`src/rtl/e15_out_logger.sv`:
```
// e15_out_logger: change logger for the e15 controller output vector.
// Timestamped FWFT log with drop accounting and an all-zero watchdog.
module e15_out_logger #(
  parameter int WIDTH      = 20,
  parameter int DEPTH      = 8,
  parameter int TS_W       = 16,
  parameter int IDLE_LIMIT = 64
) (
  input  logic                     clk,
  input  logic                     rst,
  input  logic                     en,
  input  logic                     clr,
  input  logic [WIDTH-1:0]         y_in,
  output logic                     out_valid,
  input  logic                     out_ready,
  output logic [WIDTH-1:0]         out_vec,
  output logic [TS_W-1:0]          out_ts,
  output logic [$clog2(DEPTH):0]   count,
  output logic                     overflow,
  output logic [7:0]               drop_cnt,
  output logic                     idle_alarm
);
  localparam int AW = $clog2(DEPTH);
  localparam int CW = AW + 1;
  localparam int IW = $clog2(IDLE_LIMIT + 1);
  localparam logic [IW-1:0] LIM  = IW'(IDLE_LIMIT);
  localparam logic [CW-1:0] FULL = CW'(DEPTH);

  typedef enum logic [1:0] {
    IDLE,
    RUN,
    STALL
  } state_t;

  state_t           state;
  logic [WIDTH-1:0] mem_vec [DEPTH];
  logic [TS_W-1:0]  mem_ts  [DEPTH];
  logic [AW-1:0]    wr_ptr;
  logic [AW-1:0]    rd_ptr;
  logic [WIDTH-1:0] prev;
  logic [TS_W-1:0]  ts;
  logic [IW-1:0]    idle_cnt;
  logic [IW-1:0]    idle_nxt;
  logic             active;
  logic             evt;
  logic             pop;
  logic             full;
  logic             push;
  logic             drop;

  assign out_valid = (count != '0);
  assign out_vec   = out_valid ? mem_vec[rd_ptr] : '0;
  assign out_ts    = out_valid ? mem_ts[rd_ptr] : '0;

  always_comb begin
    active   = (state != IDLE);
    evt      = active && (y_in != prev);
    pop      = out_valid && out_ready;
    full     = (count == FULL);
    // a pop in the same cycle frees the slot for a full-FIFO push
    push     = evt && (!full || pop);
    drop     = evt && full && !pop;
    idle_nxt = '0;
    if (y_in == '0)
      idle_nxt = (idle_cnt == LIM) ? idle_cnt
                                   : idle_cnt + 1'b1;
  end

  always_ff @(posedge clk) begin
    if (push) begin
      mem_vec[wr_ptr] <= y_in;
      mem_ts[wr_ptr]  <= ts;
    end
  end

  always_ff @(posedge clk) begin
    if (rst) begin
      state      <= IDLE;
      wr_ptr     <= '0;
      rd_ptr     <= '0;
      count      <= '0;
      prev       <= '0;
      ts         <= '0;
      idle_cnt   <= '0;
      overflow   <= 1'b0;
      drop_cnt   <= '0;
      idle_alarm <= 1'b0;
    end else begin
      if (active) begin
        prev <= y_in;
        ts   <= ts + 1'b1;
      end
      if (push)
        wr_ptr <= wr_ptr + 1'b1;
      if (pop)
        rd_ptr <= rd_ptr + 1'b1;
      if (push && !pop)
        count <= count + 1'b1;
      else if (pop && !push)
        count <= count - 1'b1;
      if (clr) begin
        overflow <= 1'b0;
        drop_cnt <= '0;
      end else if (drop) begin
        overflow <= 1'b1;
        if (drop_cnt != 8'hFF)
          drop_cnt <= drop_cnt + 8'd1;
      end
      if (clr)
        idle_cnt <= '0;
      else if (active)
        idle_cnt <= idle_nxt;
      if (clr)
        idle_alarm <= 1'b0;
      unique case (state)
        IDLE: begin
          if (en)
            state <= RUN;
        end
        RUN: begin
          if (!en)
            state <= IDLE;
          else if (!clr && idle_nxt == LIM) begin
            state      <= STALL;
            idle_alarm <= 1'b1;
          end
        end
        STALL: begin
          if (!en)
            state <= IDLE;
          else if (clr)
            state <= RUN;
        end
        default: state <= IDLE;
      endcase
    end
  end
endmodule
```
`config.mk`:
```
export PLATFORM = asap7
export DESIGN_NAME = e15_out_logger
export DESIGN_NICKNAME = d
export VERILOG_FILES = /design/src/rtl/e15_out_logger.sv
export SDC_FILE = /design/constraint.sdc
export NUM_CORES = 1
export LEC_CHECK = 0
export ABC_AREA = 1
export BUFFER_PORTS_ARGS = -buffer_cell BUFx2_ASAP7_75t_R
export CORE_MARGIN = 1
export CORE_UTILIZATION = 35
export CORNER = WC
export DETAILED_ROUTE_END_ITERATION = 16
export PLACE_DENSITY = 0.55
export SYNTH_ARGS = -nofsm -noshare
export SYNTH_HDL_FRONTEND = slang
export SYNTH_SLANG_ARGS = --single-unit
export TNS_END_PERCENT = 100
```
`constraint.sdc`:
```
# times in ps, capacitances in fF
create_clock -name clk -period 1670 [get_ports clk]
set_clock_uncertainty 10 [all_clocks]
set_input_delay 83.5 -clock clk [delete_from_list [all_inputs] [get_ports clk]]
set_output_delay 83.5 -clock clk [all_outputs]
set_load 0.5 [all_outputs]
```
==> run metrics, run 1 <==
status=finished, final reports clean; max_slew headroom=21.18%; leakage power=3087 nW; most frequent cell after synthesis=AO21x1; FF-to-FF setup slack=924 ps; Port Buffer Count=75; # H-tree levels=1; routed wire length=5117 µm; Final period util=53.61%; Critical Path AT=802 ps; nets@finish=between 1,500 and 2,000; die height=~28 µm; Peak supply drop=0.9081 mV; via-per-instance ratio=~7.4; clk buf depth=3; pwr dens=between 2000 and 2500 nW/µm²; FMAX=between 1000 and 1500 MHz; reg2reg path depth=11; Final TNS setup=0 ps; Synth area leaders=DFFHQNx1, AO21x1, NOR2x1; # diodes=0; CTS Root Cell=BUFx8; Worst path most repeated cell=AO21x1; Post-synth top cells=AO21x1, DFFHQNx1, NOR2x1, BUFx2, INVx1; gp weighted congestion=approximately 0.53; startpoint types=flop; ys async rst share=0%; slowest stage cell, crit path=DFFHQNx3; Levels on crit path=7; number of fill cells=3,282; max-cap violations=0; Setup crit end=out_vec[4]; TritonCTS Sinks=356; Worst Path Buf+Inv=3; area taken by multi-input logic gates=119.9 µm²; Most Crowded Layer GR=M2; FF-to-FF End=mem_vec[1][6]; CP Max Fanout=38; vias after detailed routing=around 16,000; syn avg cell area=between 0.1 and 0.15 µm²; M3 usage=15.23%; FF/Latch Area=~100 µm²; row cnt=96; Synth top area share=a little over two fifths; unrepaired setup endpoints after global routing=false; CP peak stage delay=182 ps; top cell family by delay on the critical path=buffers and inverters; DR iter-0 viols=slightly above 300; largest net degree at the start of global routing=105; Syn Inst Count=1,870; TritonCTS clock tree=done; core area=678.8 µm²; reg-to-reg startpoint=prev[8]; Pre-antenna DRT Iters=4; DPL Wire Length=3148 µm; CP endpoint kind=primary output; GR Util M2=a little under a fifth; Total GRT Usage=7.595%; final hold viol count=0; starting density of the core=35.49%; sequential area share after synthesis=43.09%; Top FF cell, synth=DFFHQNx1; worst hold path class=input port to flop; die area=797.3 µm²; setup violators final=0; number of top-level pins=76; Tmin final=895.3 ps; CTS buffer count=22; Place WS=878.3 ps; critical path cell sequence=INVx3, BUFx2, AO21x1, AO21x1, AO21x1, AOI21x1, BUFx2; CTS clk-pin slew, worst paths=25 ps; mapped cell area=around 240 µm²; yosys warns=1; Seq cells post-synth=356; post-route ant nets=0; Syn-to-layout area delta=5.701%; Synth Net Count=around 1,900; PnR worst setup slack=slightly below 800 ps; vias in the first global route=roughly 15,000; worst slew pin tran=approximately 250 ps; fin. max-slew vios=0; DRC=0; DR WL/cell=2.419 µm; Remaining Overflow, GRT=0; Data required, critical path=1577 ps; M4 Resource Use GR=1.710%; Die Width=28.24 µm; global-route wire length before repair=~7900 µm; share of cells above drive strength 1=15.47%; Yosys top cell by area=DFFHQNx1; Worst-Skew Late Latency=134 ps; PostCTS Resize Cnt=0; critical path class=flop to primary output; Unique masters post-synth=31
-- flip-flops by register name, indices dropped and copies added (netlist names), named ones only --
| signal | flops |
|---|---|
| count | 4 |
| idle_alarm | 1 |
| drop_cnt | 8 |
| state | 2 |
| idle_cnt | 7 |
| overflow | 1 |
| prev | 20 |
| rd_ptr | 3 |
| mem_vec | 160 |
| wr_ptr | 3 |
| ts | 16 |
| mem_ts | 128 |
-- placed cells by master, fill, tap and decap left out, types with 11 or more instances in the layout --
cell / instances
DFFHQNx1: 353
AO21x1: 640
AND2x2: 14
AO21x2: 43
XOR2x2: 17
XNOR2x2: 18
AOI21x1: 74
BUFx2: 107
INVx1: 81
OAI21x1: 13
BUFx16f: 20
OR3x1: 11
NAND2x1: 46
AND3x1: 19
OA21x2: 15
NOR2x1: 322
-- worst reg2reg max path, stage by stage, from the launching register on --
cell      delay, ps
DFFHQNx1        100
XOR2x2           51
NAND2x1          22
NOR2x1           25
NAND3x1          26
OAI21x1          44
NOR2x2           46
NAND2x2          49
NOR2x2          110
BUFx3           143
NOR2x1           66
AO21x1           40
-- power by group --
part,internal (mW),total [mW],leakage [nW],switching [mW]
logic,0.0907,0.179,1760,0.0864
registers,0.252,0.275,1110,0.0219
clock network,0.0989,0.174,224,0.0747
-- cells by family (layout without fill, tap and decap cells) --
logic type | after synthesis | after routing | synth area share [%]
AO/OA/AOI/OAI | 788 | 788 | 30.05
AND/OR/NAND/NOR | 449 | 449 | 17.14
flip-flops | 356 | 356 | 43.09
buffers and inverters | 239 | 243 | 7.159
XOR/XNOR | 37 | 37 | 2.475
adder cells (fa/ha/maj) | 1 | 1 | 0.08473
-- routing by layer --
metal | vias to the layer above | share of wire [%] | routed length (µm)
M7 | - | 0 | 0
M6 | 0 | 0 | 0
M5 | 0 | 1.6 | 84
M4 | 82 | 6.9 | 352
M3 | 558 | 47 | 2400
M2 | 8776 | 45 | 2280
M1 | 6209 | - | -
-- through the flow --
| step | utilization, % | total power [mW] | cell area, µm² | hold WS [ps] | std cells |
|---|---|---|---|---|---|
| after detailed placement | 35.66 | 0.4620 | 242.1 | 68.57 | 2054 |
| after global routing | 37.51 | 0.6500 | 254.7 | 5.446 | 2115 |
| after floorplan | - | 0.4265 | 240.9 | 65.67 | 1870 |
| after CTS | 37.51 | 0.6332 | 254.7 | 2.104 | 2115 |
| final | 37.51 | 0.6279 | 254.7 | 12.26 | 2115 |
| after global placement | 35.66 | 0.4614 | 242.1 | 68.83 | 2054 |
-- how the worst min path moves through the flow --
stage	start	endpoint	slack, ps	cells past startpoint
2_1_floorplan	ts[11]	ts[11]	66	1
3_3_place_gp	ts[11]	ts[11]	69	1
3_5_place_dp	ts[11]	ts[11]	69	1
4_1_cts	y_in[16]	mem_vec[3][16]	2	2
5_1_grt	y_in[16]	mem_vec[5][16]	5	2
6_report	y_in[16]	mem_vec[5][16]	12	2
-- cell type report --
type / count / share of cell area (%)
Clock buffer: 32 / 3.762
Clock inverter: 8 / 0.5783
Inverter: 86 / 1.523
Multi-Input combinational cell: 1275 / 47.07
Sequential cell: 356 / 40.79
Tap cell: 241 / 2.760
Timing Repair Buffer: 117 / 3.515
-- what timing repair did --
action	in CTS	in global routing
hold buffers	21	0
hold endpoints to repair	126	0
setup buffers	0	0
Note: power is estimated with default switching activity, not from simulation.
==> run 2: changes to the inputs <==
--- a/config.mk
+++ b/config.mk
@@ -5,13 +5,13 @@
 export SDC_FILE = /design/constraint.sdc
 export NUM_CORES = 1
 export LEC_CHECK = 0
-export ABC_AREA = 1
+export ABC_AREA = 0
 export BUFFER_PORTS_ARGS = -buffer_cell BUFx2_ASAP7_75t_R
 export CORE_MARGIN = 1
 export CORE_UTILIZATION = 35
 export CORNER = WC
 export DETAILED_ROUTE_END_ITERATION = 16
-export PLACE_DENSITY = 0.55
+export PLACE_DENSITY = 0.57
 export SYNTH_ARGS = -nofsm -noshare
 export SYNTH_HDL_FRONTEND = slang
 export SYNTH_SLANG_ARGS = --single-unit
==> constraint.sdc (replaced) <==
# times in ps, capacitances in fF
create_clock -name clk -period 805 [get_ports clk]
set_clock_uncertainty 10 [all_clocks]
set_input_delay 40.25 -clock clk [delete_from_list [all_inputs] [get_ports clk]]
set_output_delay 40.25 -clock clk [all_outputs]
set_load 0.5 [all_outputs]
==> run metrics, run 2 <==
status=finished, final reports clean; Port Buffer Count=75 (unchanged); worst slew pin tran=262.6 ps (+10.39 ps); die area=846.3 µm² (+6.1%); Total GRT Usage=8.117% (+0.52 points); Synth top area share=40.41% (-2.7 points); sequential area share after synthesis=40.41% (-2.7 points); syn avg cell area=0.1237 µm² (-4.0%); routed wire length=5895 µm (+15%); row cnt=100 (+4.2%); CTS Root Cell=BUFx8; Syn Inst Count=2,077 (+11%); Top reg by flops=mem_vec; number of top-level pins=76 (unchanged); fin. max-slew vios=0 (unchanged); Data required, critical path=755 ps (-822 ps); critical path class=flop to primary output; Post-synth top cells=DFFHQNx1, INVx1, AND3x1, BUFx2, NAND2x1; yosys warns=1 (unchanged); Unique masters post-synth=34 (+9.7%); Post-CTS Setup Inserts=0 (unchanged); DR WL/cell=2.541 µm (+5.0%); max-cap violations=0 (unchanged); Post-Route Utilization=36.82% (-0.69 points); largest net degree at the start of global routing=74 (-30%); Final TNS setup=0 ps (unchanged); ys async rst share=0% (unchanged); # diodes=0 (unchanged); Final Power=1.323 mW (+110%); pwr dens=4918 nW/µm² (+99%); Place WS=166.8 ps (-711.5 ps); vias after detailed routing=17,844 (+14%); Peak supply drop=2.113 mV (+130%); worst hold path class=input port to flop; Top FF cell, synth=DFFHQNx1; TritonCTS Sinks=356 (unchanged); CP endpoint kind=primary output; final hold viol count=0 (unchanged); number of fill cells=3,539 (+7.8%); post-route ant nets=0 (unchanged); Yosys top cell by area=DFFHQNx1; TritonCTS clock tree=done; CTS buffer count=21 (-4.5%); commonest non-fill, non-tap cell in the layout=DFFHQNx1; via-per-instance ratio=7.691 (+4.1%); die height=29.09 µm (+3.0%); Pre-antenna DRT Iters=4 (unchanged); CP Max Fanout=56 (+47%); placed inst area=256.4 µm² (+5.9%); clk buf depth=3 (unchanged); Remaining Overflow, GRT=0 (unchanged); vias in the first global route=16,162 (+11%); # H-tree levels=1 (unchanged); core area=730.5 µm² (+7.6%); Final Cell Area=269.0 µm² (+5.6%); DR iter-0 viols=417 (+38%); gp weighted congestion=0.5415 (+1.7%); mapped cell area=256.9 µm² (+6.6%); share of cells above drive strength 1=29.92% (+14 points); Synth area leaders=DFFHQNx1, OA211x2, OA21x2; Seq cells post-synth=356 (unchanged); starting density of the core=35.17% (-0.32 points); Synth Net Count=2,103 (+11%); leakage power=3338 nW (+8.1%); Worst-Skew Late Latency=131 ps (-3 ps); startpoint types=flop; max reg flops=160 (unchanged); Die Width=29.09 µm (+3.0%); Syn-to-layout area delta=4.711%; unrepaired setup endpoints after global routing=false; Final period util=89.93%; most frequent cell after synthesis=DFFHQNx1; DPL Wire Length=3583 µm (+14%); Tmin final=723.9 ps; global-route wire length before repair=8969 µm (+14%); largest registers=mem_vec: 160 flops, mem_ts: 128 flops, prev: 20 flops; PnR worst setup slack=81.07 ps (-693.6 ps); FMAX=1381 MHz; Critical Path AT=674 ps (-128 ps); CTS clk-pin slew, worst paths=25 ps (about the same); nets@finish=2,081 (+10%); max_slew headroom=17.94% (-3.2 points); DRC=0 (unchanged); most frequent cells in the layout=DFFHQNx1, INVx1, AND3x1; setup violators final=0 (unchanged)
==> run 2: what timing repair did <==
item / 4_1_cts / 5_1_grt
resized for setup: 0 / 0
hold buffers: 62 / 0
hold endpoints to repair: 194 / 0
endpoints found under the setup margin: 0 / 0
==> run 2: worst paths after layout <==
kind                  end       start  cells past startpoint  slack (ps)
max           out_vec[17]        flop                      6          81
min              state[1]          en                      5          11
max reg2reg  mem_ts[1][9]     prev[0]                      7         160
min reg2reg    idle_alarm  idle_alarm                      1          67
==> run 2: report_power, final <==
group	switching (mW)	internal, mW	total (mW)
clock	0.143	0.156	0.300
combinational	0.207	0.242	0.451
sequential	0.0484	0.522	0.572
total	0.399	0.920	1.32
==> run 2: metal layers <==
metal | vias up | wire, µm | track usage, %
M5 | 2 | 71 | 0.9119
M7 | - | 1 | 0
M6 | 2 | 0 | 0
M4 | 69 | 450 | 1.298
M1 | 6917 | - | -
M3 | 805 | 2859 | 16.55
M2 | 10049 | 2511 | 20.57
==> run 2: layout make-up <==
type | instances | area, µm² | share of cell area (%)
clock buffers | 33 | 7.757 | 2.884
clock inverters | 4 | 0.3499 | 0.1301
inverters | 256 | 11.27 | 4.190
multi-input cells | 1247 | 125.1 | 46.51
flip-flops and latches | 356 | 103.9 | 38.61
well taps | 251 | 7.319 | 2.721
repair buffers | 173 | 13.33 | 4.954
==> run 2: worst max-delay path, stage by stage (launching register included) <==
cell      delay (ps)
DFFHQNx3         200
BUFx6f           112
NAND2x1           25
OA211x2           61
OR3x1             46
AND3x1            37
BUFx2             36
==> run 2: cell families after synthesis <==
family	count (synthesis)	synth area share (%)
compound gates	654	27.04
xor+xnor	30	1.941
fa+ha+maj	1	0.07946
buf+inv	474	10.89
flops	356	40.41
simple gates	562	19.63
==> run 2: through the flow <==
stage | hold WS, ps | instances
floorplan | 33.11 | 2077
global placement | 67.41 | 2221
detailed placement | 67.26 | 2221
CTS | 2.739 | 2320
global route | 4.261 | 2320
finish | 11.44 | 2320
